<file path="config.mk">
export PLATFORM = ihp-sg13g2
export DESIGN_NAME = priority_dec
export DESIGN_NICKNAME = d
export VERILOG_FILES = /design/src/rtl/priority_dec.sv
export SDC_FILE = /design/constraint.sdc
export NUM_CORES = 1
export LEC_CHECK = 0
export CELL_PAD_IN_SITES_DETAIL_PLACEMENT = 1
export CELL_PAD_IN_SITES_GLOBAL_PLACEMENT = 1
export CORE_MARGIN = 35
export CORE_UTILIZATION = 43
export CTS_BUF_LIST = sg13g2_buf_4 sg13g2_buf_8 sg13g2_buf_16
export DETAILED_ROUTE_END_ITERATION = 8
export DONT_BUFFER_PORTS = 1
export GPL_TIMING_DRIVEN = 0
export PLACE_DENSITY_LB_ADDON = 0.1
export SYNTH_ARGS = -nofsm -noshare
export SYNTH_HDL_FRONTEND = slang
export SYNTH_SLANG_ARGS = --single-unit
</file>
<file path="constraint.sdc">
create_clock -name clk -period 0.8 [get_ports clk]
set_clock_uncertainty 0.05 [all_clocks]
set_input_delay 0.04 -clock clk [delete_from_list [all_inputs] [get_ports clk]]
set_output_delay 0.04 -clock clk [all_outputs]
set_load 0.01 [all_outputs]
</file>
<file path="src/rtl/priority_dec.sv">
// Registered 2-to-4 priority decoder: takes an encoded index through valid/ready,
// drives the one-hot line for HOLD_CYCLES cycles, then idles for GAP_CYCLES cycles.
`timescale 1ns/1ps
module priority_dec #(
  parameter int unsigned HOLD_CYCLES = 4,
  parameter int unsigned GAP_CYCLES  = 0
) (
  input  logic       clk,
  input  logic       rst,
  input  logic [1:0] Y,
  input  logic       valid,
  output logic       ready,
  output logic [3:0] D,
  output logic       busy,
  output logic       done,
  output logic [7:0] accept_cnt
);

  typedef enum logic [1:0] {IDLE, DRIVE, GAP} state_t;

  localparam logic [7:0] HOLD_LOAD = 8'(HOLD_CYCLES - 1);
  localparam logic [7:0] GAP_LOAD  = (GAP_CYCLES > 0) ? 8'(GAP_CYCLES - 1) : 8'd0;

  state_t     state_reg, state_next;
  logic [7:0] cnt_reg, cnt_next;
  logic [3:0] d_reg, d_next;
  logic [7:0] acc_reg, acc_next;
  logic [3:0] dec;
  logic       accept;

  // Y=00 selects the highest-priority line D[3], Y=11 the lowest D[0].
  generate
    for (genvar gi = 0; gi < 4; gi++) begin : g_dec
      assign dec[gi] = (Y == 2'(3 - gi));
    end
  endgenerate

  assign ready      = (state_reg == IDLE) && !rst;
  assign accept     = valid && ready;
  assign busy       = (state_reg != IDLE);
  assign done       = (state_reg == DRIVE) && (cnt_reg == 8'd0);
  assign D          = d_reg;
  assign accept_cnt = acc_reg;

  always_comb begin
    state_next = state_reg;
    cnt_next   = cnt_reg;
    d_next     = d_reg;
    acc_next   = acc_reg;
    if (accept && (acc_reg != 8'hFF)) begin
      acc_next = acc_reg + 8'd1;
    end
    case (state_reg)
      IDLE: begin
        d_next = 4'b0000;
        if (accept) begin
          state_next = DRIVE;
          d_next     = dec;
          cnt_next   = HOLD_LOAD;
        end
      end
      DRIVE: begin
        if (cnt_reg == 8'd0) begin
          d_next = 4'b0000;
          if (GAP_CYCLES > 0) begin
            state_next = GAP;
            cnt_next   = GAP_LOAD;
          end else begin
            state_next = IDLE;
          end
        end else begin
          cnt_next = cnt_reg - 8'd1;
        end
      end
      GAP: begin
        d_next = 4'b0000;
        if (cnt_reg == 8'd0) begin
          state_next = IDLE;
        end else begin
          cnt_next = cnt_reg - 8'd1;
        end
      end
      default: begin
        state_next = IDLE;
        d_next     = 4'b0000;
        cnt_next   = 8'd0;
      end
    endcase
  end

  always_ff @(posedge clk) begin
    if (rst) begin
      state_reg <= IDLE;
      cnt_reg   <= 8'd0;
      d_reg     <= 4'b0000;
      acc_reg   <= 8'd0;
    end else begin
      state_reg <= state_next;
      cnt_reg   <= cnt_next;
      d_reg     <= d_next;
      acc_reg   <= acc_next;
    end
  end

endmodule

</file>
==> results of run 1 <==
==> what timing repair did <==
action	in CTS	in global routing
hold buffers	2	0
pin swaps	7	11
gates cloned	1	0
endpoints found under the setup margin	22	22
endpoints found under the hold margin	4	0
setup buffers	5	7
resized for setup	10	10
==> critical path, cell delays in order, from the launching register on <==
cell and delay [ns]:
dfrbpq_2 0.23, and3_2 0.20, nand4_1 0.15, mux2_1 0.17, nor2b_1 0.09
==> logic make-up after synthesis <==
family,after synthesis
AO/OA/AOI/OAI,20
other,1
AND/OR/NAND/NOR,77
multiplexers,3
flip-flops,21
buffers and inverters,13
==> cell usage in the layout (no fill, tap or decap) <==
master and instances:
a21o_1 2, nor3_2 3, inv_1 11, nand4_1 5
nor2b_1 7, buf_1 14, dfrbpq_1 6, buf_2 3
tiehi 21, o21ai_1 9, buf_8 3, nand2b_1 3
and2_2 2, mux2_1 3, nand2b_2 1, nor2_1 9
dfrbpq_2 15, and4_1 2, or4_1 1, and3_2 2
nand3b_1 2, or2_1 3, nor2_2 4, nand3_1 10
a22oi_1 1, and3_1 3, nand2_1 9, inv_2 1
a21oi_1 8, and2_1 3, nor3_1 8, buf_4 6
nand2_2 1, dlygate4sd3_1 2
==> power breakdown <==
group          total [mW]  switching, mW  internal [mW]
registers            1.48         0.0238           1.46
clock network       0.492          0.250          0.242
logic               0.247          0.134          0.113
total                2.22          0.408           1.81
==> how the worst max path moves through the flow <==
stage               cells past startpoint  slack (ns)          start            end
finish                                  4       -0.22  accept_cnt[2]  accept_cnt[4]
global route                            4       -0.31   state_reg[0]  accept_cnt[4]
CTS                                     4       -0.26   state_reg[0]  accept_cnt[5]
detailed placement                      6       -0.37            rst  accept_cnt[4]
global placement                        4       -0.26   state_reg[0]  accept_cnt[4]
floorplan                               4        -0.1  accept_cnt[2]  accept_cnt[5]
==> routing by layer <==
| layer | vias to the layer above | routed length [um] | global-route usage, % |
|---|---|---|---|
| Metal2 | 489 | 2678 | 7.927 |
| Metal4 | 0 | 39 | 0 |
| Metal3 | 14 | 2242 | 5.574 |
| Metal5 | - | 0 | 0 |
| Metal1 | 560 | - | - |
==> area by class of cell <==
cell class,instances,area (um^2)
fill,321,1867
sequential,21,1056
multi-input combinational,101,1011
timing repair buffer,19,199.6
tie,21,152.4
clock buffer,5,72.58
inverter,9,50.80
buffer,4,47.17
clock inverter,3,16.33
==> cell usage after synthesis (all sizes together) <==
library cell,n
dfrbpq,21
nor2,12
nor3,11
nand2,10
nand3,10
inv,9
o21ai,9
a21oi,8
nor2b,7
and2,5
and3,5
nand4,5
buf,4
nand2b,4
mux2,3
or2,3
a21o,2
and4,2
nand3b,2
a22oi,1
or4,1
tiehi,1
==> stage by stage <==
stage,setup slack [ns],setup TNS [ns],util (%),instances
after detailed placement,-0.3667,-5.226,51.52,159
after floorplan,-0.09720,-0.7255,-,155
after global routing,-0.3104,-4.582,58.26,183
final,-0.2208,-3.287,58.26,183
after global placement,-0.2630,-3.389,50.87,155
after CTS,-0.2574,-3.781,55.74,175
==> run metrics, run 1 <==
final wirelength between 4000 and 5000 um; final-layout worst hold slack 0.01073 ns; Hold WC Path Type input port to flop; reg-to-reg setup timing slack -0.22 ns; clock buffer depth 2; insertion delay of the later-clocked pin in the worst-skew pair 0.19 ns; Die Y-Extent ~140 um; htree depth 2; library cell with the largest summed area after synthesis dfrbpq_1; number of vias in the routed layout 1063; compound-gate portion of the synthesized area 9.081%; average wire per cell in the routed design ~27 um; DRC violations left 0; initial standard-cell utilization of the core a little under half; Setup violations, final 22; ANT nets after route 0; Cells after Synth approximately 140; xor/xnor share of the synthesized area 0%; Iteration-0 DRC Markers 40; Final Hold Viols 0; Cell variety after synth 26; mean post-synth cell area 15.54 um^2; first-pass GRT wire length 7279 um; initial antenna violation count 0; Tapcells 0; required time at the worst-slack endpoint 0.81 ns; startpoint class of the critical path flop; area fraction of the dominant cell type after synthesis 49.05%; maximum fanout along the worst path 6; synthesis-to-layout area growth 24.22%; transition time at the pin with the least slew margin 0.2018 ns; Worst Setup End Kind flop; total power divided by cell area around 850 mW/mm^2; routability-driven placement congestion ratio 0.4830; Period Utilization, post-route 127.6%; CTS tree built; number of cell rows 17; detailed-placement wirelength estimate 3574 um; final worst setup slack -0.2208 ns; category of the critical setup timing path flop to flop; pins over their fanout limit 0; setup repair after global routing missed its margin yes; Post-Layout Inst Area 0.002605 mm^2; placeable core region 0.004473 mm^2; count of inserted antenna diode cells 0; leak pwr between 100 and 150 nW; Post-DP Area 0.002304 mm^2; Highest Clock Rate 0.9796 GHz; clock-pin slew of the registers on the worst-case setup and hold paths 0.04 ns; number of synthesized register bits 21; Worst R2R End accept_cnt[4]; Max Slew Vio Count 0; clock period minus worst slack 1.021 ns; net count of the finished layout 187; root cell of the clock tree buf_4; count of port buffers added during placement 0; die area 0.01956 mm^2; Tot GR Track Use 3.318%; cell count of the worst reg-to-reg path 4; detailed-routing iteration count for the pre-antenna-repair pass 4; share of post-route cells with drive strength above 1 22.40%; max_cap viols 0; violations in the final reports setup timing; Data arrival, critical path slightly above 1 ns; start point of the worst hold path rst; main combinational cell family by area after synthesis simple AND/OR/NAND/NOR gates; result of the run finished with violations; gr ovfl total 0; TritonCTS Buffers 5; share of the yosys chip area belonging to registers approximately half; headroom to the max-slew limit 91.95%; Reg-to-Reg Start accept_cnt[2]; final total power 2.220 mW; hold path depth 3; Worst Hold Path EP cnt_reg[0]; Boundary Pins 20; maximum ir drop on the vdd rail 0.007529 V; warning count from the yosys run 1; post-synthesis share of cell area spent on and, or, nand and nor gates roughly a third; vias per cell 5.809; portion of netlist area occupied by mux cells 2.595%; clock tree sinks 21; top post-synthesis cells by area dfrbpq_1 49%, nand3_1 4.3%, nor3_1 4.3%, o21ai_1 3.9%, nor2_1 3.8%; width of the die roughly 140 um; number of global-route vias before repair 1084; cell area after technology mapping 0.002097 mm^2; pin count of the biggest net entering global routing 10
Power figures use the tool's default switching activity.
==> run 2: changes to the inputs <==
- CORE_MARGIN: 35 -> default
==> run metrics, run 2 (synthesis results as in run 1) <==
Highest Clock Rate approximately 1 GHz; root cell of the clock tree buf_4; setup_tns -2.632 ns; insertion delay of the later-clocked pin in the worst-skew pair 0.19 ns; Reg-to-Reg Start accept_cnt[2]; Worst R2R End accept_cnt[5]; most frequent standard cell in the layout excluding fill and tap cells tiehi; count of inserted antenna diode cells 0; sequence of cells on the critical path and3_2 -> nand4_1 -> mux2_1 -> nor2b_2; final worst setup slack -0.1999 ns; headroom to the max-slew limit between 90% and 100%; share of post-route cells with drive strength above 1 22.22%; cell count of the worst reg-to-reg path 4; routability-driven placement congestion ratio 0.4539; maximum ir drop on the vdd rail 0.007276 V; width of the die 104.8 um; cell at the slowest stage of the critical path dfrbpq_2; family with the most delay on the worst path simple AND/OR/NAND/NOR gates; reg-to-reg setup timing slack -0.20 ns; transition time at the pin with the least slew margin 0.1973 ns; vias per cell 5.744; Final Hold Viols 0; clock buffer depth 2; TritonCTS Buffers 5; Post-Layout Inst Area 0.002571 mm^2; pins over their fanout limit 0; ANT nets after route 0; Max Slew Vio Count 0; htree depth 2; placeable core region 0.004703 mm^2; initial standard-cell utilization of the core 44.60%; clock period minus worst slack 0.9999 ns; violations in the final reports setup timing; net count of the finished layout 184; Worst Hold Path EP cnt_reg[0]; number of instances in the placed design 159; CP Buf/Inv Count 0; Die Y-Extent 104.8 um; initial antenna violation count 0; Post-DP Area 0.002304 mm^2; final wirelength between 4000 and 5000 um; Data arrival, critical path between 1 and 1.5 ns; number of cell rows 18; Tapcells 0; first-pass GRT wire length 6703 um; Boundary Pins 20; final core utilization 54.67%; commonest cells after routing, fill and taps aside 21 x tiehi, 14 x dfrbpq_2, 12 x buf_1, 11 x inv_1; maximum fanout along the worst path 6; start point of the critical path accept_cnt[2]; DR WL Metal3 1551 um; total power divided by cell area around 850 mW/mm^2; Setup violations, final 22; final standard cell count with taps included and fillers excluded between 150 and 200; detailed-routing iteration count for the pre-antenna-repair pass 4; Max Used Layer Metal4; maximum cell stage delay along the critical path 0.22 ns; clock tree sinks 21; Iteration-0 DRC Markers 57; Period Utilization, post-route 125.0%; count of port buffers added during placement 0; number of vias in the routed layout 1034; setup repair after global routing missed its margin yes; gr ovfl total 0; number of global-route vias before repair 1024; die area around 0.011 mm^2; startpoint class of the critical path flop; start point of the worst hold path rst; hold path depth 4; max_cap viols 0; category of the critical setup timing path flop to flop; detailed-placement wirelength estimate 3023 um; Metal4 layer wire length in the routed design 52 um; DRC violations left 0; pin count of the biggest net entering global routing 9; required time at the worst-slack endpoint approximately 0.82 ns; CTS tree built; worst slack at placement -0.2936 ns; Routed Metal2 length 2538 um; average wire per cell in the routed design 23.01 um; result of the run finished with violations; Hold WC Path Type input port to flop; Worst Setup End Kind flop; synthesis-to-layout area growth 22.58%; Tot GR Track Use 5.762%; leak pwr 125.2 nW; clock-pin slew of the registers on the worst-case setup and hold paths 0.05 ns
## run 2: final cells by class
class | count | area (um^2)
fillers | 336 | 2132
clock inverters | 3 | 16.33
flip-flops and latches | 21 | 1054
multi-input cells | 101 | 1016
plain buffers | 4 | 47.17
tie cells | 21 | 152.4
repair buffers | 16 | 161.5
clock buffers | 5 | 72.58
inverters | 9 | 50.80
## run 2: worst min-delay path, cell delays in order
cell and delay [ns]:
buf_8 0.05, nor2_1 0.06, o21ai_1 0.05, nand2_1 0.04
## run 2: where the power goes
group,switching (mW),internal (mW)
Sequential,0.0212,1.46
Combinational,0.121,0.0970
Clock,0.247,0.242
## run 2: worst max-delay path by stage
stage	to	slack (ns)	cells past startpoint
global route	accept_cnt[5]	-0.25	4
floorplan	accept_cnt[5]	-0.1	4
CTS	accept_cnt[5]	-0.22	4
finish	accept_cnt[5]	-0.20	4
detailed placement	cnt_reg[5]	-0.29	6
global placement	state_reg[0]	-0.24	4
## run 2: timing repair
| item | in CTS | in global routing |
|---|---|---|
| hold endpoints to repair | 4 | 0 |
| pin swaps | 16 | 5 |
| cloned | 1 | 0 |
| setup buffers | 10 | 0 |
| resized for setup | 10 | 6 |
| hold buffers | 2 | 0 |
| setup endpoints to repair | 22 | 22 |
## run 2: metrics by stage
stage               total power [mW]  hold WS, ns
CTS                            2.203      0.02925
global placement               1.641      0.09327
finish                         2.186      0.03756
floorplan                      1.606      0.08883
global route                   2.279      0.04338
detailed placement             1.649      0.09569
## run 2: layer usage
metal | vias up | GRT usage (%)
Metal5 | - | 0
Metal4 | 0 | 0
Metal3 | 8 | 8.083
Metal2 | 474 | 16.02
Metal1 | 552 | -
==> run 3: changes to the inputs <==
- ABC_AREA: default -> 1
==> run metrics, run 3 <==
maximum cell stage delay along the critical path between 0.15 and 0.2 ns; Worst R2R End cnt_reg[4]; reg-to-reg setup timing slack -0.43 ns; detailed-placement wirelength estimate 2937 um; placeable core region roughly 0.0044 mm^2; first-pass GRT wire length 7488 um; Worst Hold Path EP accept_cnt[1]; cell area after technology mapping 0.002061 mm^2; die area around 0.011 mm^2; start point of the worst hold path rst; net count of the finished layout approximately 220; Logic pwr share about 18%; initial antenna violation count 0; sequence of cells on the critical path nor2_2 -> nand3_1 -> nor3_2 -> nand3_1 -> nand2_2 -> buf_1 -> nand3_1 -> nand2_1 -> nor2b_2; vias per cell 5.203; library cell with the largest summed area after synthesis dfrbpq_1; pins over their fanout limit 0; number of cell rows 17; insertion delay of the later-clocked pin in the worst-skew pair 0.19 ns; Final Hold Viols 0; root cell of the clock tree buf_4; Boundary Pins 20; count of inserted antenna diode cells 0; setup repair after global routing missed its margin yes; cell count of the worst reg-to-reg path 9; fraction of power consumed by sequential logic 62.0%; dominant register cell in the synthesized netlist dfrbpq_1; routability-driven placement congestion ratio 0.4959; most frequent standard cell in the layout excluding fill and tap cells buf_1; share of the yosys chip area belonging to registers 49.91%; final-layout worst hold slack between 0.04 and 0.05 ns; required time at the worst-slack endpoint 0.83 ns; Tot GR Track Use under 10%; P_sw approximately 0.55 mW; Tapcells 0; Iteration-0 DRC Markers 57; DR WL Metal3 1808 um; DRC violations left 0; internal cell power between 1.5 and 2 mW; max_cap viols 0; Metal4 layer wire length in the routed design ~120 um; worst slack at placement -0.6295 ns; clock-pin slew of the registers on the worst-case setup and hold paths approximately 0.05 ns; number of global-route vias before repair ~1.2k; width of the die about 100 um; Period Utilization, post-route 153.2%; CTS tree built; Hold WC Path Type input port to flop; clock network fraction of design power 20.1%; TritonCTS Buffers 5; gr ovfl total 0; startpoint class of the critical path flop; family with the most delay on the worst path simple AND/OR/NAND/NOR gates; number of vias in the routed layout roughly 1.1k; leak pwr about 86 nW; share of post-route cells with drive strength above 1 28.30%; Layout fillers between 300 and 400; total power divided by cell area between 800 and 900 mW/mm^2; Cell variety after synth 17; cell at the slowest stage of the critical path dfrbpq_2; Cells after Synth 142; transition time at the pin with the least slew margin 0.2465 ns; final wirelength 4644 um; Max Slew Vio Count 0; clock tree sinks 21; sw frac 21.88%; headroom to the max-slew limit 90.17%; Highest Clock Rate 0.8157 GHz; Worst Setup End Kind flop; maximum fanout along the worst path 3; htree depth 2; final worst setup slack -0.4260 ns; area fraction of the dominant cell type after synthesis 49.91%; Data arrival, critical path 1.25 ns; ANT nets after route 0; commonest cells after routing, fill and taps aside 35 x buf_1, 21 x tiehi, 17 x nand2_2, 17 x nand2_1; initial standard-cell utilization of the core 46.73%; maximum ir drop on the vdd rail approximately 0.0099 V; average wire per cell in the routed design between 20 and 25 um; top post-synthesis cells by area dfrbpq_1 50%, nand2_1 9.5%, a21oi_1 7.5%, nand3_1 6.2%, inv_1 4.0%; Die Y-Extent 104.2 um; detailed-routing iteration count for the pre-antenna-repair pass 4; result of the run finished with violations; pin count of the biggest net entering global routing 9; Reg-to-Reg Start cnt_reg[1]; setup_tns -8.220 ns; category of the critical setup timing path flop to flop; CP Buf/Inv Count 1; Routed Metal2 length 2716 um; hold path depth 4; most instantiated library cell after synthesis nand2_1; synthesis-to-layout area growth 37.50%; violations in the final reports setup timing; warning count from the yosys run 1; number of synthesized register bits 21; Setup violations, final 22; most prevalent standard cell on the critical path nand3_1; count of port buffers added during placement 0; clock buffer depth 2; most common library cells after synthesis 27 x nand2_1, 21 x dfrbpq_1, 17 x a21oi_1, 15 x inv_1, 14 x nand3_1; mean post-synth cell area 14.52 um^2; clock period minus worst slack 1.226 ns
## run 3: changes by cell type in the layout (fill, tap and decap cells not counted), moves of 5 or more
| cell | delta |
|---|---|
| dfrbpq_2 | -8 |
| xnor2_1 | +5 |
| dfrbpq_1 | +8 |
| a21oi_2 | +10 |
| nor3_1 | -8 |
| buf_1 | +23 |
| nand2_1 | +8 |
| nand4_1 | -5 |
| nand2_2 | +16 |
| nor2_1 | -6 |
## run 3: per-layer routing
metal | share of wire, % | GRT usage (%)
Metal4 | 2.6 | 0.1353
Metal2 | 58 | 17.63
Metal5 | 0 | 0
Metal3 | 39 | 8.886
## run 3: worst min-delay path: stages
cell and delay (ns):
inv_1 0.02, buf_1 0.11, nand2_2 0.05, nor2_1 0.03
## run 3: power by group through the flow
stage	logic, mW	registers [mW]	clock network, mW
6_report	0.447	1.55	0.501
5_1_grt	0.496	1.55	0.573
4_1_cts	0.399	1.55	0.510
3_5_place_dp	0.290	1.57	0
3_3_place_gp	0.274	1.57	0
2_1_floorplan	0.234	1.56	0
## run 3: logic make-up (layout without fill, tap and decap cells)
family	count (synthesis)	after routing	share of synthesized area, %
XOR/XNOR	5	5	3.521
AND/OR/NAND/NOR	75	75	31.51
flip-flops	21	21	49.91
AO/OA/AOI/OAI	22	22	9.683
buffers and inverters	18	68	5.018
other	1	21	0.3521
## run 3: layout make-up
| class | count | area (um^2) | share of cell area [%] |
|---|---|---|---|
| Multi-Input combinational cell | 102 | 1040 | 36.68 |
| Sequential cell | 21 | 1040 | 36.68 |
| Timing Repair Buffer | 42 | 393.7 | 13.89 |
| Tie cell | 21 | 152.4 | 5.378 |
| Inverter | 16 | 105.2 | 3.713 |
| Clock buffer | 5 | 72.58 | 2.561 |
| Clock inverter | 3 | 16.33 | 0.5762 |
| Buffer | 2 | 14.52 | 0.5122 |
## run 3: worst max-delay path by stage
stage                  startpoint       endpoint  cells after the start
finish                 cnt_reg[1]     cnt_reg[4]                      9
global route           cnt_reg[1]     cnt_reg[1]                      9
CTS                 accept_cnt[0]  accept_cnt[2]                     11
detailed placement  accept_cnt[0]  accept_cnt[2]                     11
global placement       cnt_reg[0]     cnt_reg[3]                      8
floorplan              cnt_reg[0]     cnt_reg[2]                      8
## run 3: repair_timing
item | CTS | global route
hold endpoints to repair | 7 | 0
hold buffers | 4 | 0
endpoints found under the setup margin | 22 | 22
setup buffers | 42 | 6
gates resized for setup | 23 | 19
pin swaps | 14 | 11
## run 3: through the flow
stage | util (%) | area (um^2) | std cells | power (mW)
3_5_place_dp | 50.80 | 2241 | 165 | 1.858
4_1_cts | 62.69 | 2765 | 214 | 2.454
3_3_place_gp | 50.31 | 2219 | 162 | 1.839
6_report | 64.25 | 2834 | 212 | 2.493
2_1_floorplan | - | 2219 | 162 | 1.789
5_1_grt | 64.25 | 2834 | 212 | 2.618
